File: src/rtl/dmem_arbiter_pkg.sv
// Shared types for the data-memory arbiter: access-size codes, port ids and
// the per-port response state.
package dmem_arbiter_pkg;

  typedef enum logic [2:0] {
    LB_SB = 3'b000,
    LH_SH = 3'b001,
    LW_SW = 3'b010,
    LBU   = 3'b100,
    LHU   = 3'b101
  } mem_size_e;

  typedef enum logic {
    PORT_C = 1'b0,
    PORT_D = 1'b1
  } port_e;

  typedef enum logic {
    IDLE = 1'b0,
    RESP = 1'b1
  } resp_state_e;

  // Codes outside the enum fall through to the single-byte case.
  function automatic logic [2:0] size_bytes(mem_size_e size);
    case (size)
      LH_SH, LHU: return 3'd2;
      LW_SW:      return 3'd4;
      default:    return 3'd1;
    endcase
  endfunction

endpackage

File: src/rtl/dmem_access_check.sv
// Combinational legality check for one memory access: alignment, range and
// the protected address 0 for stores.
module dmem_access_check
  import dmem_arbiter_pkg::*;
#(
  parameter int unsigned MEM_BYTES = 32
) (
  input  logic [31:0] addr,
  input  logic [2:0]  size,
  input  logic        we,
  output logic        fault,
  output logic        mem_wr_ok
);

  mem_size_e   size_e;
  logic [2:0]  nbytes;
  logic [32:0] last_byte;
  logic        misaligned;
  logic        out_of_range;
  logic        zero_store;

  // Last byte is formed in 33 bits so an access near 2^32 cannot wrap into range.
  always_comb begin
    size_e       = mem_size_e'(size);
    nbytes       = size_bytes(size_e);
    last_byte    = {1'b0, addr} + {30'd0, nbytes} - 33'd1;
    misaligned   = ((size_e == LH_SH || size_e == LHU) && addr[0])
                 || (size_e == LW_SW && addr[1:0] != 2'b00);
    out_of_range = last_byte >= 33'(MEM_BYTES);
    zero_store   = we && (addr == '0);
    fault        = misaligned | out_of_range | zero_store;
    mem_wr_ok    = we & ~fault;
  end

endmodule

File: src/rtl/dmem_arbiter.sv
// Two-port arbiter in front of the single-port data memory: core LSU (C)
// and DMA/debug (D), one grant per cycle, one registered response per grant.
module dmem_arbiter
  import dmem_arbiter_pkg::*;
#(
  parameter int unsigned MEM_BYTES  = 32,
  parameter int unsigned FIXED_PRIO = 0
) (
  input  logic        clock,
  input  logic        reset,
  input  logic        c_req,
  input  logic        c_we,
  input  logic [31:0] c_addr,
  input  logic [31:0] c_wdata,
  input  logic [2:0]  c_size,
  output logic        c_gnt,
  output logic        c_rvalid,
  output logic [31:0] c_rdata,
  output logic        c_err,
  input  logic        d_req,
  input  logic        d_we,
  input  logic [31:0] d_addr,
  input  logic [31:0] d_wdata,
  input  logic [2:0]  d_size,
  output logic        d_gnt,
  output logic        d_rvalid,
  output logic [31:0] d_rdata,
  output logic        d_err,
  output logic [31:0] mem_addr,
  output logic [31:0] mem_wdata,
  output logic [2:0]  mem_rd_wr,
  output logic        mem_wr,
  input  logic [31:0] mem_rdata
);

  port_e       rr_ptr;
  resp_state_e c_state;
  resp_state_e d_state;

  logic        contended;
  logic        c_wins;
  logic        grant;
  logic [31:0] sel_addr;
  logic [31:0] sel_wdata;
  logic [2:0]  sel_size;
  logic        sel_we;
  logic        fault;
  logic        wr_ok;
  logic [31:0] resp_data;

  always_comb begin
    contended = c_req & d_req;
    c_wins    = c_req & (~d_req | (FIXED_PRIO != 0) | (rr_ptr == PORT_C));
    c_gnt     = reset & c_wins;
    d_gnt     = reset & d_req & ~c_wins;
    grant     = c_gnt | d_gnt;
  end

  always_comb begin
    sel_addr  = d_gnt ? d_addr  : c_addr;
    sel_wdata = d_gnt ? d_wdata : c_wdata;
    sel_size  = d_gnt ? d_size  : c_size;
    sel_we    = d_gnt ? d_we    : c_we;
  end

  dmem_access_check #(
    .MEM_BYTES(MEM_BYTES)
  ) u_check (
    .addr     (sel_addr),
    .size     (sel_size),
    .we       (sel_we),
    .fault    (fault),
    .mem_wr_ok(wr_ok)
  );

  always_comb begin
    if (grant) begin
      mem_addr  = sel_addr;
      mem_wdata = sel_wdata;
      mem_rd_wr = sel_size;
    end else begin
      mem_addr  = '0;
      mem_wdata = '0;
      mem_rd_wr = LB_SB;
    end
    mem_wr    = grant & wr_ok;
    resp_data = (sel_we | fault) ? '0 : mem_rdata;
  end

  // Only contended grants rotate priority; the loser is favoured next time.
  always_ff @(posedge clock) begin
    if (!reset) begin
      rr_ptr <= PORT_C;
    end else if (contended && grant) begin
      rr_ptr <= c_gnt ? PORT_D : PORT_C;
    end
  end

  always_ff @(posedge clock) begin
    if (!reset) begin
      c_state <= IDLE;
      c_rdata <= '0;
      c_err   <= 1'b0;
    end else begin
      c_state <= c_gnt ? RESP : IDLE;
      c_rdata <= c_gnt ? resp_data : '0;
      c_err   <= c_gnt & fault;
    end
  end

  always_ff @(posedge clock) begin
    if (!reset) begin
      d_state <= IDLE;
      d_rdata <= '0;
      d_err   <= 1'b0;
    end else begin
      d_state <= d_gnt ? RESP : IDLE;
      d_rdata <= d_gnt ? resp_data : '0;
      d_err   <= d_gnt & fault;
    end
  end

  assign c_rvalid = (c_state == RESP);
  assign d_rvalid = (d_state == RESP);

endmodule

File: config.mk
export PLATFORM = asap7
export DESIGN_NAME = dmem_arbiter
export DESIGN_NICKNAME = d
export VERILOG_FILES = /design/src/rtl/dmem_arbiter_pkg.sv /design/src/rtl/dmem_access_check.sv /design/src/rtl/dmem_arbiter.sv
export SDC_FILE = /design/constraint.sdc
export NUM_CORES = 1
export LEC_CHECK = 0
export BUFFER_PORTS_ARGS = -buffer_cell BUFx2_ASAP7_75t_R
export CORE_MARGIN = 0.75
export CORE_UTILIZATION = 40
export CORNER = TC
export CTS_CLUSTER_DIAMETER = 15
export DETAILED_ROUTE_END_ITERATION = 8
export GPL_TIMING_DRIVEN = 0
export PLACE_DENSITY_LB_ADDON = 0.08
export SETUP_SLACK_MARGIN = 20.0
export SYNTH_ARGS = -nofsm -noshare
export SYNTH_HDL_FRONTEND = slang
export SYNTH_SLANG_ARGS = --single-unit
File: constraint.sdc
# times in ps, capacitances in fF
create_clock -name clock -period 1010 [get_ports clock]
set_input_delay 50.5 -clock clock [delete_from_list [all_inputs] [get_ports clock]]
set_output_delay 50.5 -clock clock [all_outputs]
set_load 5 [all_outputs]
Word-level counts from Yosys, hierarchy flattened
Index checks and enable logic that the tools add are counted.
{"block": "classes", "n_reduce_logical": 11, "n_lt_le_gt_ge": 1, "eq_ne": 3, "mux": 11, "addsub": 2, "bitwise": 18}
{"cell": "$mux W32", "n": 5}
{"cell": "$add A32 B3 Y33", "n": 1}
{"cell": "$ge A33 B6 Y1 const B", "n": 1}
{"cell": "$sub A33 B1 Y33 const B", "n": 1}
{"cell": "$logic_not A32 Y1", "n": 1}
{"cell": "$and A1 B1 Y1", "n": 9}
{"cell": "$mux W3", "n": 2}
{"cell": "$pmux W3 S2", "n": 1}
{"cell": "$or A1 B1 Y1", "n": 5}
{"cell": "$logic_and A1 B1 Y1", "n": 4}
{"cell": "$not A1 Y1", "n": 4}
{"cell": "$reduce_and A2 Y1", "n": 2}
{"cell": "$eq A3 B1 Y1 const B", "n": 1}
{"cell": "$eq A3 B2 Y1 const B", "n": 1}
{"cell": "$eq A3 B3 Y1 const B", "n": 1}
{"cell": "$mux W1", "n": 3}
{"cell": "$logic_or A1 B1 Y1", "n": 2}
{"cell": "$reduce_bool A2 Y1", "n": 1}
{"cell": "$reduce_or A2 Y1", "n": 1}
{"block": "word_totals", "word_cells": 53, "ff_bits": 69}

Logic depth before layout (Yosys ltp)
Gate-level depths: netlist of the first run.
{"block": "logic_depth", "word_depth": 17, "depth_mapped": 17, "mapped_depth_nobuf": 12}

By module
Synthesis of the first run repeated with hierarchy kept, for this count alone.
{"block": "hier_totals", "hier_cells": 838, "hier_area_um2": 94.653}
{"mod": "dmem_access_check", "instances": 1, "cells_each": 441, "area_per_inst_um2": 47.837, "seq_area_each_um2": 0.000}
{"mod": "dmem_arbiter", "instances": 1, "cells_each": 397, "area_per_inst_um2": 46.816, "seq_area_each_um2": 20.120}

Worst setup path after synthesis of the first run
Ideal clock, no wire load.
{"block": "synth_timing", "path_type": "register to output", "start": "register rr_ptr", "end": "output port mem_wr", "stages_incl_launch_ff": 16, "required_ps": 959.5, "path_buffers": 4, "slack_ps": 433.7, "arrival_ps": 525.8, "cell_sequence": "DFFHQNx1 -> NAND2x2 -> BUFx4f -> BUFx4f -> AND3x1 -> AOI21x1 -> OA211x2 -> AO21x1 -> AO22x2 -> AO21x1 -> XNOR2x2 -> AND5x2 -> AND5x2 -> BUFx12f -> BUFx12f -> AND4x2"}
{"block": "synth_between", "elab_chain_cells": 17, "elab_cells_between_ends": 30, "classes_between": "add/sub: 2; order compare: 1; eq/ne: 3; mux: 4; bitwise: 12; reduce/logical: 8"}
{"item": "from (decl)", "line_no": "dmem_arbiter.sv:36", "text": "port_e rr_ptr;"}
{"item": "from (signal assigned)", "line_no": "dmem_arbiter.sv:95", "text": "rr_ptr <= c_gnt ? PORT_D : PORT_C;"}
{"item": "$not A1 Y1 (*)", "line_no": "dmem_arbiter.sv:53", "text": "c_wins = c_req & (~d_req | (FIXED_PRIO != 0) | (rr_ptr == PORT_C));"}
{"item": "$or A1 B1 Y1 (*)", "line_no": "dmem_arbiter.sv:53"}
{"item": "$and A1 B1 Y1 (*)", "line_no": "dmem_arbiter.sv:53"}
{"item": "$not A1 Y1", "line_no": "dmem_arbiter.sv:55", "text": "d_gnt = reset & d_req & ~c_wins;"}
{"item": "$and A1 B1 Y1", "line_no": "dmem_arbiter.sv:55"}
{"item": "$mux W3", "line_no": "dmem_arbiter.sv:62", "text": "sel_size = d_gnt ? d_size : c_size;"}
{"item": "$eq A3 B3 Y1 / $eq A3 B1 Y1 (equally long branches)", "line_no": "dmem_arbiter_pkg.sv:25, dmem_access_check.sv:27"}
{"item": "$reduce_or A2 Y1", "line_no": "dmem_arbiter_pkg.sv:25", "text": "case (size)"}
{"item": "$pmux W3 S2", "line_no": "dmem_arbiter_pkg.sv:25"}
{"item": "$add A32 B3 Y33", "line_no": "dmem_access_check.sv:26", "text": "last_byte = {1'b0, addr} + {30'd0, nbytes} - 33'd1;"}
{"item": "$sub A33 B1 Y33", "line_no": "dmem_access_check.sv:26"}
{"item": "$ge A33 B6 Y1", "line_no": "dmem_access_check.sv:29", "text": "out_of_range = last_byte >= 33'(MEM_BYTES);"}
{"item": "$or A1 B1 Y1 (2 in a row)", "line_no": "dmem_access_check.sv:31", "text": "fault = misaligned | out_of_range | zero_store;"}
{"item": "$not A1 Y1", "line_no": "dmem_access_check.sv:32", "text": "mem_wr_ok = we & ~fault;"}
{"item": "$and A1 B1 Y1", "line_no": "dmem_access_check.sv:32"}
{"item": "$and A1 B1 Y1 (*)", "line_no": "dmem_arbiter.sv:86", "text": "mem_wr = grant & wr_ok;"}
{"item": "to (decl)", "line_no": "dmem_arbiter.sv:32", "text": "output logic mem_wr,"}
Every way passes the cells marked *; elsewhere a longest branch is shown, timed or not.

Worst setup path in the final report of the first run
Ends and elaborated chain as after synthesis.

==> out/metrics.yaml, run 1 <==
clock_network:
  clock_latency_ps: 62
  cts_resized: 0
  cts_tree: "done"
  cts_made_buffers: 9
  clk_path_buf_depth: 2
  clk_pin_slew_worst_paths_ps: 24
  cts-root-buf: "BUFx4"
  cts.sinks: 69
  cts-htree-levels: 3
timing:
  timing.hold.ws_ps: 2.952
  slew-limit-headroom: 0.7622
  fin_setup_tns_ps: 0
  fin_skew_ps: 3.842
  fin_crit_ps: 716.5
  maxSlewViolCount: 0
  final-setup-viol-count: 0
  worst_pin_slew_ps: 76.09
  worst_slack_ps: 293.5
  grt_setup_unrepaired: "no"
  period_share: 0.7094
  max_freq_mhz: 1396
  finalHoldViolCount: 0
synthesis:
  syn_inst: 807
  synth_cell_types: 44
  yosys_warnings: 1
  ys.flop_type: "DFFHQNx1"
  synthArstFlopShare: 0
  ys_ff_latch: 69
  yosysSeqAreaShare: 0.2137
  avgSynthCellArea_sq_um: 0.1167
  netlist_area_sq_um: 94.14
  syn_nets: 979
route:
  dr.pass1.iters: 4
  first_iter_violations: 181
  viasPerCell: 7.825
  dr.max_layer_used: "M5"
  dr_wl_m4_um: 412
  drc_errors: 0
  routedLengthm2_um: 1296
  num_vias: 9828
  m3_length_um: 1622
  wl_per_cell_um: 2.739
  ant_nets: 0
  finalWirelength_um: 3440
worst_setup_path:
  max_stage_delay_ps: 76
  crit_buf_inv: 5
  cp_max_fo: 10
  crit_arrival_ps: 666
  worstPathCellList: "NAND2x2, BUFx4f, BUFx4f, AND3x1, AOI21x1, OA211x2, AO21x1, AO22x2, AO21x1, XNOR2x2, AND5x2, AND5x2, BUFx12f, BUFx12f, AND4x2, BUFx2"
  crit_family: "simple AND/OR/NAND/NOR gates"
  worstSetupPathType: "register to output pin"
  cp-start-kind: "register"
  cp.required_ps: 960
  endpoint_kind: "output pin"
  cp_slowest_cell: "DFFHQNx1"
grt:
  grt_max_degree: 13
  grt_pass1_vias: 8770
  grt_pass1_wl_um: 4900
  gr-usage-all-layers: 0.1390
  grt_remaining_overflow: 0
power_and_ir_drop:
  powerDensity_nw_per_um2: 2111
  p_leak_nw: 112.2
  total_power_mw: 0.2597
  vdd_ir_drop_max_mv: 0.9268
floorplanning:
  io_pins: 310
  core_sq_um: 231.1
  rows: 56
  die_area_sq_um: 283.6
  die_h_um: 16.84
  die_x_um: 16.84
  start_util: 0.4074
cells_and_area:
  final_cell_area_sq_um: 123.0
  num-fill-cells: 1351
  drive_above_1_share: 0.5114
  fin_nets: 1311
  fin_util: 0.5324
  most-common-layout-cells: "BUFx2 (361), INVx1 (86), DFFHQNx1 (69), AO21x1 (64), AND2x2 (55)"
  diodes: 0
  syn2layout_area_growth_pct: 30.68
  final_cells: 1256
  layout_commonest_cell: "BUFx2"
min_path:
  worstHoldPathType: "primary input to register"
run_status:
  outcome: "finished, final reports clean"
place:
  port_buffers: 307
  placed_area_sq_um: 119.8
  dp.cells: 1226
  place_hpwl_um: 2771
  dp_slack_ps: 368.1
  place_congestion: 0.6280
job:
  cap_violations: 0
-- sequential cells by signal, indices dropped and copies added, names as in the netlist --
name and cells:
c_err 1, c_rdata 32, c_rvalid 1, d_err 1
d_rdata 32, d_rvalid 1, rr_ptr 1
-- cell families after synthesis --
logic type / Yosys count / share of synthesized area
simple gates: 323 / 0.3401
compound gates: 222 / 0.2665
buf+inv: 153 / 0.1112
flops: 69 / 0.2137
xor+xnor: 40 / 0.06845
-- report_power, final --
| part | internal (mW) | switching (mW) | leakage, nW |
|---|---|---|---|
| sequential | 0.0806 | 0.000240 | 15.1 |
| clock | 0.0342 | 0.0296 | 2.60 |
| combinational | 0.0519 | 0.0629 | 94.5 |
| total | 0.167 | 0.0928 | 112 |
-- cell type report --
| cell class | count | area (sq um) | share of cell area |
|---|---|---|---|
| Buffer | 66 | 6.634 | 0.05392 |
| Timing Repair Buffer | 321 | 23.40 | 0.1902 |
| Tap cell | 112 | 3.266 | 0.02655 |
| Clock buffer | 13 | 1.750 | 0.01422 |
| Multi-Input combinational cell | 585 | 63.55 | 0.5166 |
| Clock inverter | 3 | 0.4666 | 0.003792 |
| Inverter | 87 | 3.835 | 0.03117 |
| Sequential cell | 69 | 20.12 | 0.1635 |
-- worst reg2reg max path, stage by stage (launching register included) --
cell	delay, ps
DFFHQNx1	76
NAND2x2	30
BUFx4f	33
BUFx2	44
AO21x1	35
AOI211x1	36
AOI22x1	35
NOR3x1	24
AO21x1	31
AO32x1	37
XNOR2x2	30
AND5x1	43
AND4x1	37
BUFx6f	25
BUFx2	37
AND4x2	40
-- synth_stat cells (2+ instances only) --
master	n	area, sq um
AO32x1	51	5.949
AOI221x1	4	0.8165
AND5x1	38	4.432
AND5x2	2	0.5832
AOI211x1	4	0.6998
AND2x4	2	0.2916
XOR2x2	3	0.4811
AO21x2	4	0.4082
NAND2x1	31	2.712
AND3x1	46	4.024
OAI21x1	22	2.566
OA211x2	4	0.4666
BUFx3	11	0.9623
AND4x2	28	3.266
NOR3x1	2	0.3208
BUFx12f	5	1.312
AO221x1	5	0.7290
AOI22x1	7	1.021
BUFx6f	8	1.166
OR4x1	28	2.858
OR2x2	21	1.837
AO21x1	64	5.599
OA22x2	3	0.4374
NAND2x2	3	0.4374
DFFHQNx1	69	20.12
XNOR2x2	35	5.613
BUFx2	39	2.843
AOI21x1	32	3.732
XNOR2x1	2	0.3499
OR3x1	23	2.012
AND3x2	2	0.2041
OA21x2	15	1.531
AO22x2	2	0.2916
INVx1	86	3.762
OR5x1	4	0.4666
NOR2x1	12	1.050
BUFx4f	3	0.3499
AO22x1	3	0.3937
AND2x2	55	4.811
AND4x1	25	2.552
-- path summary, 6_finish.rpt --
check / depth (start not counted) / start / to / slack [ps]
worst max-delay path: 16 / rr_ptr$_SDFFE_PN0P_ / mem_wr / 294
worst min register to register: 2 / rr_ptr$_SDFFE_PN0P_ / rr_ptr$_SDFFE_PN0P_ / 90
worst min-delay path: 2 / mem_rdata[10] / d_rdata[10]$_SDFF_PN0_ / 3
worst max register to register: 15 / rr_ptr$_SDFFE_PN0P_ / d_rdata[11]$_SDFF_PN0_ / 407
-- metal layers --
| layer | global-route usage | vias to the layer above |
|---|---|---|
| M1 | - | 3666 |
| M7 | 0 | - |
| M2 | 0.3174 | 5185 |
| M6 | 0 | 0 |
| M3 | 0.2844 | 835 |
| M4 | 0.04461 | 142 |
| M5 | 0.02669 | 0 |
-- repair_timing --
| item | CTS | global route |
|---|---|---|
| setup buffers | 0 | 0 |
| setup endpoints to repair | 0 | 0 |
| hold buffers | 1 | 13 |
| hold endpoints to repair | 1 | 13 |
Note: power is estimated with default switching activity, not from simulation.
==> run 2: changes to the inputs <==
==> constraint.sdc (replaced) <==
# times in ps, capacitances in fF
create_clock -name clock -period 630 [get_ports clock]
set_input_delay 31.5 -clock clock [delete_from_list [all_inputs] [get_ports clock]]
set_output_delay 31.5 -clock clock [all_outputs]
set_load 5 [all_outputs]
==> out/metrics.yaml, run 2 (synthesized netlist as in run 1, its figures left out) <==
run_status:
  outcome: "finished, final reports clean"
min_path:
  holdPathEnd: "d_rdata[10]$_SDFF_PN0_"
  hold_start: "mem_rdata[10]"
  hold_depth: 3
  worstHoldPathType: "primary input to register"
place:
  place_hpwl_um: 2771
  place_congestion: 0.6280
  port_buffers: 307
  placed_area_sq_um: 119.8
  dp_slack_ps: 7.114
route:
  drc_errors: 0
  finalWirelength_um: 3535
  num_vias: 10250
  wl_per_cell_um: 2.670
  dr.pass1.iters: 4
  viasPerCell: 7.738
  ant_nets: 0
  first_iter_violations: 212
clock_network:
  cts-root-buf: "BUFx4"
  cts-htree-levels: 3
  cts.sinks: 69
  cts_tree: "done"
  clock_latency_ps: 62
  clk_path_buf_depth: 2
  cts_made_buffers: 9
  clk_pin_slew_worst_paths_ps: 24
worst_setup_path:
  worstSetupPathType: "register to output pin"
  reg2reg_to: "d_rdata[11]$_SDFF_PN0_"
  endpoint_kind: "output pin"
  worstReg2RegStart: "rr_ptr$_SDFFE_PN0P_"
  cp_max_fo: 6
  regToRegSetupSlack_ps: 57
  crit_arrival_ps: 587
  cp-start-kind: "register"
  r2r_cells: 16
  cp.required_ps: 599
power_and_ir_drop:
  powerDensity_nw_per_um2: 3312
  p_leak_nw: 120.9
  vdd_ir_drop_max_mv: 1.451
  total_power_mw: 0.4294
timing:
  finalHoldViolCount: 0
  slew-limit-headroom: 0.7691
  fin_skew_ps: 3.683
  grt_setup_unrepaired: "yes"
  fin_crit_ps: 618.1
  timing.hold.ws_ps: 1.510
  max_freq_mhz: 1618
  period_share: 0.9811
  final-setup-viol-count: 0
  worst_pin_slew_ps: 73.89
  worst_slack_ps: 11.94
  maxSlewViolCount: 0
cells_and_area:
  top_regs: "c_rdata (32), d_rdata (32)"
  most-common-layout-cells: "BUFx2 (395), INVx1 (86), DFFHQNx1 (68), AO21x1 (58), AND2x2 (55)"
  layout_commonest_cell: "BUFx2"
  drive_above_1_share: 0.5470
  diodes: 0
  syn2layout_area_growth_pct: 37.70
  fin_util: 0.5610
  fin_nets: 1379
  final_cell_area_sq_um: 129.6
grt:
  gr-usage-all-layers: 0.1426
  grt_remaining_overflow: 0
  grt_pass1_vias: 9105
  grt_max_degree: 13
  grt_pass1_wl_um: 5035
job:
  cap_violations: 0
floorplanning:
  die_x_um: 16.84
  die_h_um: 16.84
  io_pins: 310
  core_sq_um: 231.1
  die_area_sq_um: 283.6
  rows: 56
  start_util: 0.4074
-- run 2: what timing repair did --
action / CTS / global route
pin swaps: 27 / 14
hold buffers: 41 / 16
gates resized for setup: 32 / 6
cloned: 2 / 0
setup endpoints to repair: 1 / 1
setup buffers: 18 / 5
hold endpoints to repair: 67 / 16
-- run 2: layout make-up --
class	count	area, sq um
fill	1345	101.4
multi-input combinational	585	63.95
timing repair buffer	389	28.91
sequential	69	20.14
buffer	66	7.305
inverter	87	3.849
tap	112	3.266
clock buffer	13	1.750
clock inverter	3	0.4666
-- run 2: through the flow --
stage          TNS (ps)  cells
6_report              0   1324
3_3_place_gp          0   1226
5_1_grt         -0.7263   1324
2_1_floorplan         0    807
4_1_cts               0   1303
3_5_place_dp          0   1226
-- run 2: worst max-delay path, cell delays in order, from the launching register on --
cell and delay, ps:
DFFHQNx2 68, BUFx3 25, AND2x4 26, BUFx6f 22, OA21x2 28, OR2x2 33, OR4x1 42, AO32x1 35
AO21x1 25, AOI21x1 17, XNOR2x1 25, AND5x2 42, AND5x2 38, BUFx12f 21, BUFx12f 15, AND4x2 35
BUFx6f 21
-- run 2: report_power, final --
part	leakage (nW)	internal [mW]	switching, mW
Sequential	15.2	0.129	0.000243
Combinational	103	0.0926	0.104
Clock	2.60	0.0548	0.0478
-- run 2: metal layers --
layer  part of all wire  track usage  vias to the layer above  wire length (um)
M1                    -            -                     3802                 -
M2                 0.37       0.3251                     5410              1315
M3                 0.48       0.2955                      895              1696
M4                 0.12      0.04434                      138               431
M5                0.026      0.02424                        0                91
M6                    0            0                        0                 0
M7                    0            0                        -                 0
-- run 2: how the worst max path moves through the flow --
stage,cells after the start,start,to
floorplan,15,rr_ptr$_SDFFE_PN0P_,mem_wr
global placement,16,rr_ptr$_SDFFE_PN0P_,mem_wr
detailed placement,16,rr_ptr$_SDFFE_PN0P_,mem_wr
CTS,16,rr_ptr$_SDFFE_PN0P_,mem_wr
global route,16,rr_ptr$_SDFFE_PN0P_,mem_wr
finish,16,rr_ptr$_SDFFE_PN0P_,mem_wr
